--- src/rtl/sr_cmd_pkg.sv ---
// Shared types and default constants for the SR command generator.
package sr_cmd_pkg;

  typedef enum logic [1:0] {
    IDLE    = 2'd0,
    S_PULSE = 2'd1,
    R_PULSE = 2'd2,
    GAP     = 2'd3
  } state_e;

  localparam int DEB_CYCLES_DEF   = 4;
  localparam int PULSE_CYCLES_DEF = 2;
  localparam int GAP_CYCLES_DEF   = 1;
  localparam int CONFLICT_CNT_W   = 8;

  function automatic int max2(input int a, input int b);
    return (a > b) ? a : b;
  endfunction

endpackage

--- src/rtl/sr_debounce.sv ---
// One button channel: 2-flop synchronizer, stability-count debouncer and
// press (debounced rising edge) detector.
module sr_debounce
  import sr_cmd_pkg::*;
#(
  parameter int DEB_CYCLES = DEB_CYCLES_DEF
) (
  input  logic clk,
  input  logic rst_n,
  input  logic btn,
  output logic level,
  output logic press
);

  localparam int CW = $clog2(DEB_CYCLES + 1);

  logic          sync_p0;
  logic          sync_p1;
  logic          level_q;
  logic [CW-1:0] cnt;

  always_ff @(posedge clk or negedge rst_n) begin
    if (!rst_n) begin
      sync_p0 <= 1'b0;
      sync_p1 <= 1'b0;
      level   <= 1'b0;
      level_q <= 1'b0;
      cnt     <= '0;
    end else begin
      // synchronizer stage boundary
      sync_p0 <= btn;
      sync_p1 <= sync_p0;
      level_q <= level;
      // any cycle of agreement restarts the stability count
      if (sync_p1 != level) begin
        if (cnt == CW'(DEB_CYCLES - 1)) begin
          level <= sync_p1;
          cnt   <= '0;
        end else begin
          cnt <= cnt + CW'(1);
        end
      end else begin
        cnt <= '0;
      end
    end
  end

  assign press = level & ~level_q;

endmodule

--- src/rtl/sr_cmd_gen.sv ---
// Debounced, arbitrated S/R pulse generator for the SR flip-flop stage.
// Optional build macro SR_CMD_GEN_CONFLICT_CNT_EN adds a saturating conflict counter.
module sr_cmd_gen
  import sr_cmd_pkg::*;
#(
  parameter int DEB_CYCLES   = DEB_CYCLES_DEF,
  parameter int PULSE_CYCLES = PULSE_CYCLES_DEF,
  parameter int GAP_CYCLES   = GAP_CYCLES_DEF
) (
  input  logic clk,
  input  logic rst_n,
  input  logic btn_s,
  input  logic btn_r,
  output logic s,
  output logic r,
  output logic busy,
`ifdef SR_CMD_GEN_CONFLICT_CNT_EN
  output logic conflict,
  output logic [CONFLICT_CNT_W-1:0] conflict_cnt
`else
  output logic conflict
`endif
);

  localparam int CW = $clog2(max2(PULSE_CYCLES, GAP_CYCLES) + 1);

  logic          req_s;
  logic          req_r;
  logic          lvl_s;
  logic          lvl_r;
  logic          unused_lvl;
  state_e        state;
  state_e        state_nxt;
  logic [CW-1:0] cnt;
  logic [CW-1:0] cnt_nxt;
  logic          conflict_nxt;

  sr_debounce #(.DEB_CYCLES(DEB_CYCLES)) u_deb_s (
    .clk   (clk),
    .rst_n (rst_n),
    .btn   (btn_s),
    .level (lvl_s),
    .press (req_s)
  );

  sr_debounce #(.DEB_CYCLES(DEB_CYCLES)) u_deb_r (
    .clk   (clk),
    .rst_n (rst_n),
    .btn   (btn_r),
    .level (lvl_r),
    .press (req_r)
  );

  // Debounced levels are only needed for edge detection inside the channel.
  assign unused_lvl = lvl_s ^ lvl_r;

  always_comb begin
    state_nxt    = state;
    cnt_nxt      = cnt;
    conflict_nxt = 1'b0;
    case (state)
      IDLE: begin
        cnt_nxt = '0;
        if (req_s && req_r) begin
          conflict_nxt = 1'b1;
        end else if (req_s) begin
          state_nxt = S_PULSE;
        end else if (req_r) begin
          state_nxt = R_PULSE;
        end
      end
      S_PULSE, R_PULSE: begin
        if (cnt == CW'(PULSE_CYCLES - 1)) begin
          cnt_nxt   = '0;
          state_nxt = (GAP_CYCLES == 0) ? IDLE : GAP;
        end else begin
          cnt_nxt = cnt + CW'(1);
        end
      end
      GAP: begin
        if (cnt == CW'(GAP_CYCLES - 1)) begin
          cnt_nxt   = '0;
          state_nxt = IDLE;
        end else begin
          cnt_nxt = cnt + CW'(1);
        end
      end
      default: begin
        cnt_nxt   = '0;
        state_nxt = IDLE;
      end
    endcase
  end

  // Outputs are decoded from the next state so they register with the state.
  always_ff @(posedge clk or negedge rst_n) begin
    if (!rst_n) begin
      state    <= IDLE;
      cnt      <= '0;
      s        <= 1'b0;
      r        <= 1'b0;
      busy     <= 1'b0;
      conflict <= 1'b0;
    end else begin
      state    <= state_nxt;
      cnt      <= cnt_nxt;
      s        <= (state_nxt == S_PULSE);
      r        <= (state_nxt == R_PULSE);
      busy     <= (state_nxt != IDLE);
      conflict <= conflict_nxt;
    end
  end

`ifdef SR_CMD_GEN_CONFLICT_CNT_EN
  always_ff @(posedge clk or negedge rst_n) begin
    if (!rst_n) begin
      conflict_cnt <= '0;
    end else if (conflict && (conflict_cnt != {CONFLICT_CNT_W{1'b1}})) begin
      conflict_cnt <= conflict_cnt + CONFLICT_CNT_W'(1);
    end
  end
`endif

endmodule
--- config.mk ---
export PLATFORM = asap7
export DESIGN_NAME = sr_cmd_gen
export DESIGN_NICKNAME = d
export VERILOG_FILES = /design/src/rtl/sr_cmd_pkg.sv /design/src/rtl/sr_debounce.sv /design/src/rtl/sr_cmd_gen.sv
export SDC_FILE = /design/constraint.sdc
export NUM_CORES = 1
export LEC_CHECK = 0
export ABC_CLOCK_PERIOD_IN_PS = 180
export BUFFER_PORTS_ARGS = -buffer_cell BUFx4_ASAP7_75t_R
export CAP_MARGIN = 20
export CORE_ASPECT_RATIO = 0.8
export CORE_MARGIN = 2.5
export CORE_UTILIZATION = 52
export CORNER = TC
export DETAILED_ROUTE_END_ITERATION = 16
export PLACE_DENSITY_LB_ADDON = 0.15
export SYNTH_ARGS = -nofsm -noshare
export SYNTH_HDL_FRONTEND = slang
export SYNTH_HIERARCHICAL = 1
export SYNTH_MINIMUM_KEEP_SIZE = 0
export SYNTH_SLANG_ARGS = --single-unit
--- constraint.sdc ---
# times in ps, capacitances in fF
create_clock -name clk -period 180 [get_ports clk]
set_input_delay 9 -clock clk [delete_from_list [all_inputs] [get_ports clk]]
set_output_delay 9 -clock clk [all_outputs]
set_load 5 [all_outputs]
==> results of run 1 <==
-- per-layer routing --
| layer | GRT usage [%] | vias up |
|---|---|---|
| M7 | 0 | - |
| M3 | 4.96 | 43 |
| M2 | 5.66 | 446 |
| M4 | 1.92 | 9 |
| M5 | 0.817 | 0 |
| M6 | 0 | 0 |
| M1 | - | 327 |
-- per-stage QoR --
step	utilization (%)	instances
floorplan	-	102
global placement	66.9	144
detailed placement	66.9	144
CTS	72.3	160
global route	73.3	161
finish	73.3	161
-- timing repair --
item | in CTS | in global routing
resized for setup | 2 | 4
setup buffers | 4 | 1
endpoints found under the hold margin | 24 | 0
hold buffers | 8 | 0
pin swaps | 0 | 3
setup endpoints to repair | 3 | 5
-- layout by cell type, fill, tap and decap left out, types with 2 or more instances in the layout --
cell	instances
AOI21x1_ASAP7_75t_R	2
XOR2x2_ASAP7_75t_R	4
NAND2x1_ASAP7_75t_R	5
INVx3_ASAP7_75t_R	3
BUFx3_ASAP7_75t_R	9
BUFx2_ASAP7_75t_R	11
TIEHIx1_ASAP7_75t_R	22
OA211x2_ASAP7_75t_R	3
INVx1_ASAP7_75t_R	13
AO21x1_ASAP7_75t_R	3
OA21x2_ASAP7_75t_R	3
AND3x1_ASAP7_75t_R	4
BUFx4_ASAP7_75t_R	7
AND2x4_ASAP7_75t_R	3
DFFASRHQNx1_ASAP7_75t_R	22
OR3x1_ASAP7_75t_R	4
NOR2x1_ASAP7_75t_R	2
AND2x2_ASAP7_75t_R	4
-- state kept, by name, summed over array words and instances (netlist names) --
register / flops
u_deb_r/level_q: 1
u_deb_s/sync_p1: 1
u_deb_s/level_q: 1
u_deb_s/sync_p0: 1
u_deb_s/cnt: 3
conflict: 1
r: 1
u_deb_r/level: 1
u_deb_s/level: 1
u_deb_r/sync_p1: 1
s: 1
busy: 1
u_deb_r/sync_p0: 1
state: 2
cnt: 2
u_deb_r/cnt: 3
-- report_power, final --
| group | internal [mW] | switching, mW |
|---|---|---|
| clock | 0.0197 | 0.0444 |
| sequential | 0.193 | 0.0408 |
| combinational | 0.165 | 0.127 |
| total | 0.378 | 0.212 |
-- worst max path at each step --
stage                     endpoint  slack, ps  depth (start not counted)
after floorplan                  r        0.8                          5
final                         busy          4                          5
after global placement    state[0]        0.8                          3
after global routing             r       -0.4                          5
after CTS                     busy        0.4                          5
after detailed placement      busy          1                          3
-- final cells by class --
class | count | area share [%]
sequential | 22 | 46.9
multi-input combinational | 41 | 24.7
timing repair buffer | 24 | 11.7
tie | 22 | 5.41
tap | 32 | 5.25
inverter | 16 | 4.35
clock buffer | 3 | 1.23
clock inverter | 1 | 0.410
-- worst min-delay path, delay by kind of cell --
kind	cells	cell delay, ps
buffers and inverters	3	81
-- cells by family after synthesis --
logic type | count (synthesis) | synth area share (%)
and+or+nand+nor | 24 | 15.7
DFF | 22 | 61.6
buffers and inverters | 17 | 6.25
AOI/OAI and AO/OA | 13 | 10.7
xor gates and xnor gates | 4 | 4.74
other | 3 | 0.970
==> out/results.ini, run 1 <==
[sta]
final.period_utilization_pct=97.9
finalWorstSetupSlack_ps=3.70
fin_worst_skew_ps=5.06
timing.slew.headroom_pct=71.1
timing.final.setup_violations=0
hold_violations=0
totalNegativeSetupSlack_ps=0
grt_setup_unrepaired=yes
final-max-slew-violation-count=0
timing.final.crit_period_ps=176
holdWs_ps=2.33
fmax_mhz=5670
tightestPinTransition_ps=92.6

[clocking]
clk-insertion-delay-late_ps=49
clk_path_buf_depth=2
cts_sinks=22
cts.reportedPaths.clkPinSlew_ps=36
clock_tree_root=BUFx2_ASAP7_75t_R
cts_tree=built
htreeDepth=1
cts_made_buffers=3

[setup_path]
crit_buf_inv=2
r2r_start=u_deb_r/level
critical_path.cell_chain=INVx1 > AND2x4 > INVx2 > AO21x1 > OA22x2
worst-endpoint-arrival_ps=211
max_stage_delay_ps=66
critical-path-top-delay-family=flip-flops
regToRegSetupSlack_ps=4
highest_delay_cell_along_the_critical_path=DFFASRHQNx1_ASAP7_75t_R
timing.critical_path.from=u_deb_r/level
crit-reg2reg-capture=busy
worstPathRequired_ps=214
setup.worst_path.end_class=register
setup.worst_path.class=register to register
startpoint_type=register
worst-r2r-cell-count=5
timing.critical_path.fanout_max=4

[global_routing]
grt_max_degree=23
gr-usage-all-layers_pct=2.72
globalRoute.totalOverflow=0
grt_first_pass_wirelength_um=353
first_global_vias=790

[logic_synthesis]
average_cell_area_after_synthesis_sq_um=0.163
synth_flop_cell=DFFASRHQNx1_ASAP7_75t_R
yosys-top-cells-area=DFFASRHQNx1_ASAP7_75t_R (62%), INVx1_ASAP7_75t_R (4.8%), XOR2x2_ASAP7_75t_R (4.7%), AND2x2_ASAP7_75t_R (4.5%), NAND2x1_ASAP7_75t_R (3.2%)
yosys_register_bits=22
netlist_area_sq_um=13.5
synth_largest_area_cell=DFFASRHQNx1_ASAP7_75t_R
synthMostInstantiatedCell=DFFASRHQNx1_ASAP7_75t_R
synth.top_cell.area_share_pct=61.6
sequential_fraction_of_the_synthesis_area_pct=61.6
list_of_most_frequent_post_synthesis_cells=DFFASRHQNx1_ASAP7_75t_R (22), INVx1_ASAP7_75t_R (15), AND2x2_ASAP7_75t_R (7)
postSynth.asyncResetShare_pct=100
synth.distinct_cells=19
ys.warnings.count=34
syn-instance-count=83

[pwr]
finalPower_mw=0.590
leakage_nw=11.2
power.density_mw_per_mm2=33200
worst_ir_drop_vdd_mv=13.5

[layout]
fin_nets=134
final.fill_count=115
fin_area_sq_um=17.8
antenna_cells=0
multi_input_comb_area_sq_um=4.39
layout-drive-gt1-share_pct=38.8
final-seq-area_sq_um=8.34
syn_to_final_growth_pct=31.4

[hold_path]
hold_path.class=input port to asynchronous set/reset pin

[status]
outcome=finished clean

[placed_design]
detailed_place.area_sq_um=16.2
place_hpwl_um=156
port-buffer-count=7
globalplace.congestion=0.480
pre_cts_ws_ps=1.44

[detailed_routing]
top_signal_layer_used=M5
wl_m3_um=107
m2_length_um=77
routed_wirelength_um=215
route.detailed.vias_per_inst=5.12
wl_per_cell_um=1.34
detailedRoute.firstIterationViolations=7
remaining_drc_errors=0
routed-via-count=825
drtPass1Iterations=4
m4WireLength_um=22
detail-route-antenna-nets=0

[die]
die-height_um=9.56
io_pins=8
die_x_um=10.7
fp.dieArea_sq_um=102
rows=16
design.core.area_sq_um=24.3
start_util_pct=55.8

[run]
drv_cap=0

Power figures use the tool's default switching activity.
==> run 2, diff against run 1 <==
--- a/config.mk
+++ b/config.mk
@@ -5,12 +5,13 @@
 export SDC_FILE = /design/constraint.sdc
 export NUM_CORES = 1
 export LEC_CHECK = 0
+export ABC_AREA = 1
 export ABC_CLOCK_PERIOD_IN_PS = 180
 export BUFFER_PORTS_ARGS = -buffer_cell BUFx4_ASAP7_75t_R
 export CAP_MARGIN = 20
 export CORE_ASPECT_RATIO = 0.8
 export CORE_MARGIN = 2.5
-export CORE_UTILIZATION = 52
+export CORE_UTILIZATION = 53
 export CORNER = TC
 export DETAILED_ROUTE_END_ITERATION = 16
 export PLACE_DENSITY_LB_ADDON = 0.15
==> run 2 against run 1 <==
  * The run now ends with setup timing unresolved
  * Global-route usage about the same
  * Count of clock-buffer cells in the layout unchanged
  * Largest cell class unchanged
  * Sequential share of layout area down 6.9 points
  * Largest power group unchanged
==> out/results.ini, run 2 <==
[status]
outcome=finished with violations
violations=setup timing

[setup_path]
r2r_start=state[0]
highest_delay_cell_along_the_critical_path=DFFASRHQNx1_ASAP7_75t_R
max_stage_delay_ps=83
critical-path-top-delay-family=flip-flops
startpoint_type=register
worst-r2r-cell-count=5
regToRegSetupSlack_ps=-14
worst-endpoint-arrival_ps=225
setup.worst_path.class=register to register
crit-reg2reg-capture=busy
crit_buf_inv=1
timing.critical_path.fanout_max=3
timing.critical_path.mode_cell=OAI21x1_ASAP7_75t_R
setup.worst_path.end_class=register
worstPathRequired_ps=211
critical_path.cell_chain=BUFx3 > OAI21x1 > OAI21x1 > NOR2x2 > NAND2x2

[global_routing]
grt_max_degree=23
gr-usage-all-layers_pct=2.71
globalRoute.totalOverflow=0
first_global_vias=876
grt_first_pass_wirelength_um=384

[detailed_routing]
wl_m3_um=119
wl_per_cell_um=1.26
route.detailed.vias_per_inst=4.82
m2_length_um=83
routed-via-count=862
detail-route-antenna-nets=0
routed_wirelength_um=226
m4WireLength_um=20
remaining_drc_errors=0
detailedRoute.firstIterationViolations=22
drtPass1Iterations=2
top_signal_layer_used=M5

[sta]
timing.slew.headroom_pct=71.4
tightestPinTransition_ps=91.6
totalNegativeSetupSlack_ps=-52.4
fin_worst_skew_ps=5.43
final.period_utilization_pct=108
holdWs_ps=2.99
hold_violations=0
fmax_mhz=5150
finalWorstSetupSlack_ps=-14.3
final-max-slew-violation-count=0
timing.final.crit_period_ps=194
timing.final.setup_violations=7
grt_setup_unrepaired=yes

[logic_synthesis]
synth_largest_area_cell=DFFASRHQNx1_ASAP7_75t_R
netlist_area_sq_um=16.3
combinational_family_with_the_most_area_after_synthesis=simple AND/OR/NAND/NOR gates
synthMostInstantiatedCell=DFFASRHQNx1_ASAP7_75t_R
sequential_fraction_of_the_synthesis_area_pct=51.2
synth.distinct_cells=20
synthesized_area_fraction_occupied_by_ao_oa_aoi_and_oai_cells_pct=5.81
average_cell_area_after_synthesis_sq_um=0.170
list_of_most_frequent_post_synthesis_cells=DFFASRHQNx1_ASAP7_75t_R (22), INVx1_ASAP7_75t_R (14), NOR2x1_ASAP7_75t_R (6), NOR2x2_ASAP7_75t_R (6)
yosys_register_bits=22
synth_fa_ha_area_share_pct=0
synth_flop_cell=DFFASRHQNx1_ASAP7_75t_R
ys.warnings.count=34
yosys-top-cells-area=DFFASRHQNx1_ASAP7_75t_R (51%), NAND3x2_ASAP7_75t_R (5.4%), NOR2x2_ASAP7_75t_R (5.4%), NAND2x2_ASAP7_75t_R (4.5%), NOR3x1_ASAP7_75t_R (3.9%)
synthSimpleGateAreaFrac_pct=29.2
syn-instance-count=96
synth.top_cell.area_share_pct=51.2
synthXorXnorAreaFrac_pct=4.11
postSynth.asyncResetShare_pct=100

[layout]
syn_to_final_growth_pct=27.8
layout-drive-gt1-share_pct=43.4
fin_nets=150
multi_input_comb_area_sq_um=6.62
top_regs=u_deb_r/cnt x3, u_deb_s/cnt x3
final-instance-count-excl-fill=179
post-route-util_pct=73.7
leading_cell_types_in_the_layout_fill_and_taps_excluded=DFFASRHQNx1_ASAP7_75t_R (22), TIEHIx1_ASAP7_75t_R (22), INVx1_ASAP7_75t_R (14), BUFx2_ASAP7_75t_R (11), BUFx3_ASAP7_75t_R (11)
final-seq-area_sq_um=8.34
final.fill_count=126
fin_area_sq_um=20.8
antenna_cells=0

[die]
die-height_um=9.96
rows=17
design.core.area_sq_um=28.3
fp.dieArea_sq_um=112
die_x_um=11.2
start_util_pct=57.7
io_pins=8

[pwr]
leakage_nw=13.0
worst_ir_drop_vdd_mv=8.14
finalPower_mw=0.719
power.density_mw_per_mm2=34500

[clocking]
htreeDepth=1
cts_sinks=22
cts_tree=built
clk-insertion-delay-late_ps=48
cts.reportedPaths.clkPinSlew_ps=38
clk_path_buf_depth=2
cts_made_buffers=3
clock_tree_root=BUFx2_ASAP7_75t_R

[placed_design]
globalplace.congestion=0.487
pre_cts_ws_ps=-10.2
port-buffer-count=7
detailed_place.area_sq_um=19.5
place_hpwl_um=172
post-place-cells=163

[run]
drv_cap=0

[hold_path]
hold_path.class=input port to asynchronous set/reset pin

[run 2: changes by cell type in the layout (fill, tap and decap cells not counted), moves of 4 or more]
cell                 delta
AND3x1_ASAP7_75t_R      -4
INVx2_ASAP7_75t_R       +4
NAND2x2_ASAP7_75t_R     +5
NOR2x1_ASAP7_75t_R      +4
NOR2x2_ASAP7_75t_R      +6
OAI21x1_ASAP7_75t_R     +5
OR3x1_ASAP7_75t_R       -4
XOR2x2_ASAP7_75t_R      -4
[run 2: area by class of cell]
cell class / instances / share of cell area, %
Clock buffer: 3 / 1.05
Clock inverter: 1 / 0.350
Inverter: 23 / 5.88
Multi-Input combinational cell: 47 / 31.8
Sequential cell: 22 / 40.0
Tap cell: 34 / 4.76
Tie cell: 22 / 4.62
Timing Repair Buffer: 27 / 11.5
[run 2: cell families after synthesis]
group / Yosys count
XOR/XNOR: 4
other: 3
flip-flops: 22
AO/OA/AOI/OAI: 8
AND/OR/NAND/NOR: 35
buffers and inverters: 24
[run 2: worst max path at each step]
| stage | from | to | slack [ps] | depth (start not counted) |
|---|---|---|---|---|
| floorplan | u_deb_r/level | busy | -16 | 7 |
| global placement | state[0] | state[1] | -8 | 4 |
| detailed placement | state[0] | state[1] | -10 | 4 |
| CTS | state[0] | busy | -14 | 5 |
| global route | u_deb_r/level | busy | -22 | 7 |
| finish | state[0] | busy | -14 | 5 |
[run 2: what timing repair did]
item / in CTS / in global routing
setup buffers: 3 / 1
hold buffers: 8 / 0
hold endpoints to repair: 24 / 0
pin swaps: 4 / 2
endpoints found under the setup margin: 6 / 7
cloned: 0 / 0
gates resized for setup: 1 / 1
[run 2: per-layer routing]
layer / vias to the layer above / GRT usage, %
M1: 347 / -
M2: 483 / 5.27
M3: 29 / 5.67
M4: 3 / 1.70
M5: 0 / 0.480
M6: 0 / 0
M7: - / 0
[run 2: power breakdown]
group	internal (mW)	leakage [nW]	switching, mW
combinational	0.185	9.13	0.246
clock	0.0197	0.281	0.0436
sequential	0.189	3.63	0.0357
[run 2: worst register-to-register path, delay by kind of cell, from the launching register on]
kind | cells | stage delay (ps)
flops | 1 | 83
simple gates | 2 | 36
buf+inv | 1 | 32
compound gates | 2 | 26
==> run 3, diff against run 2 <==
--- a/config.mk
+++ b/config.mk
@@ -11,10 +11,11 @@
 export CAP_MARGIN = 20
 export CORE_ASPECT_RATIO = 0.8
 export CORE_MARGIN = 2.5
-export CORE_UTILIZATION = 53
+export CORE_UTILIZATION = 42
 export CORNER = TC
 export DETAILED_ROUTE_END_ITERATION = 16
 export PLACE_DENSITY_LB_ADDON = 0.15
+export SLEW_MARGIN = 5
 export SYNTH_ARGS = -nofsm -noshare
 export SYNTH_HDL_FRONTEND = slang
 export SYNTH_HIERARCHICAL = 1
==> run 3 against run 2 <==
  * Count of clock-buffer cells in the layout unchanged
  * Critical path depth increased by 2
  * Routed wire length fell by 5.8%
  * Total power increased by 0.54%
  * Combinational power hardly changed
  * The flow still finishes with violations (setup timing)
  * First-iteration DRC count rose by 14%
  * Largest cell class unchanged
  * Cell count grew 2.8%
  * Clock power grew 1%
  * Core utilization shrank 14 points
  * Register-to-register slack barely moved
  * Cell area is 1.3% higher
==> out/results.ini, run 3 (synthesis gave the netlist of run 2 again) <==
[detailed_routing]
m2_length_um=83
m4WireLength_um=16
wl_per_cell_um=1.16
drtPass1Iterations=2
wl_m3_um=111
routed-via-count=855
detailedRoute.firstIterationViolations=25
remaining_drc_errors=0
routed_wirelength_um=213
detail-route-antenna-nets=0
route.detailed.vias_per_inst=4.65

[setup_path]
regToRegSetupSlack_ps=-15
startpoint_type=register
max_stage_delay_ps=70
setup.worst_path.end_class=register
setup.worst_path.class=register to register
worst-endpoint-arrival_ps=226
critical_path.cell_chain=INVx2 > AND2x4 > INVx5 > NAND3x2 > NAND2x2 > NOR2x2 > NAND2x2
timing.critical_path.mode_cell=NAND2x2_ASAP7_75t_R
worstPathRequired_ps=212
timing.critical_path.fanout_max=3
highest_delay_cell_along_the_critical_path=DFFASRHQNx1_ASAP7_75t_R

[placed_design]
pre_cts_ws_ps=-10.3
post-place-cells=168
globalplace.congestion=0.475
port-buffer-count=7
place_hpwl_um=163

[sta]
fin_worst_skew_ps=4.55
final.period_utilization_pct=108
timing.final.setup_violations=6
totalNegativeSetupSlack_ps=-44.4
finalWorstSetupSlack_ps=-14.9
hold_violations=0
fmax_mhz=5130
holdWs_ps=2.56
grt_setup_unrepaired=yes
timing.final.crit_period_ps=195
tightestPinTransition_ps=96.2
timing.slew.headroom_pct=69.9
final-max-slew-violation-count=0

[clocking]
clk-insertion-delay-late_ps=48
htreeDepth=1
cts_tree=built
clk_path_buf_depth=2
cts_made_buffers=3
clock_tree_root=BUFx2_ASAP7_75t_R
cts_sinks=22
cts.reportedPaths.clkPinSlew_ps=38

[die]
design.core.area_sq_um=35.5
rows=19
fp.dieArea_sq_um=126
io_pins=8
die_x_um=12.0
die-height_um=10.6
start_util_pct=46.0

[layout]
antenna_cells=0
final-instance-count-excl-fill=184
syn_to_final_growth_pct=29.4
layout-drive-gt1-share_pct=43.8
fin_nets=151
top_regs=u_deb_r/cnt x3, u_deb_s/cnt x3
leading_cell_types_in_the_layout_fill_and_taps_excluded=DFFASRHQNx1_ASAP7_75t_R (22), TIEHIx1_ASAP7_75t_R (22), INVx1_ASAP7_75t_R (14), BUFx2_ASAP7_75t_R (11), BUFx3_ASAP7_75t_R (11)

[pwr]
leakage_nw=13.3
power.density_mw_per_mm2=34300
worst_ir_drop_vdd_mv=7.53
finalPower_mw=0.723

[run]
drv_cap=0

[global_routing]
globalRoute.totalOverflow=0
first_global_vias=815
grt_first_pass_wirelength_um=368
grt_max_degree=23
gr-usage-all-layers_pct=2.24

[hold_path]
hold_path.class=input port to asynchronous set/reset pin

[status]
violations=setup timing
outcome=finished with violations

## run 3: area by class of cell
cell class              count  area [sq um]
clock buffers               3         0.219
inverters                  23          1.22
repair buffers             28          2.55
fillers                   184          14.4
well taps                  38          1.11
tie cells                  22         0.962
multi-input cells          47          6.62
clock inverters             1        0.0729
flip-flops and latches     22          8.34
## run 3: worst paths after layout
kind,cells past startpoint,end,startpoint
setup reg to reg,7,busy,u_deb_r/level
setup / recovery,7,busy,u_deb_r/level
min in group clk,4,u_deb_s/sync_p0,btn_s
hold / removal,3,u_deb_s/cnt[1],rst_n
hold reg to reg,1,u_deb_s/sync_p1,u_deb_s/sync_p0
max in group asynchronous,3,u_deb_r/cnt[0],rst_n
## run 3: what timing repair did
action / 4_1_cts / 5_1_grt
pin swaps: 2 / 8
hold buffers: 8 / 0
endpoints found under the setup margin: 6 / 6
endpoints found under the hold margin: 24 / 0
gates resized for setup: 1 / 1
setup buffers: 2 / 2
## run 3: through the flow
| stage | cell area [sq um] | util (%) |
|---|---|---|
| 4_1_cts | 20.7 | 58.5 |
| 6_report | 21.1 | 59.5 |
| 2_1_floorplan | 17.3 | - |
| 3_3_place_gp | 19.7 | 55.5 |
| 5_1_grt | 21.1 | 59.5 |
| 3_5_place_dp | 19.7 | 55.5 |
## run 3: routing by layer
metal / vias up / global-route usage (%) / share of wire [%]
M1: 348 / - / -
M6: 0 / 0 / 0
M5: 0 / 0.293 / 0.47
M4: 3 / 1.52 / 7.5
M7: - / 0 / 0
M2: 482 / 4.74 / 39
M3: 22 / 4.38 / 52
## run 3: power by group
part	internal (mW)	total (mW)	switching (mW)
logic	0.191	0.433	0.242
registers	0.189	0.226	0.0371
clock network	0.0197	0.0640	0.0443
## run 3: critical path, delay by kind of cell (launching register included)
family,cells,cell delay (ps)
buffers and inverters,2,23
flip-flops,1,70
AND/OR/NAND/NOR,5,84
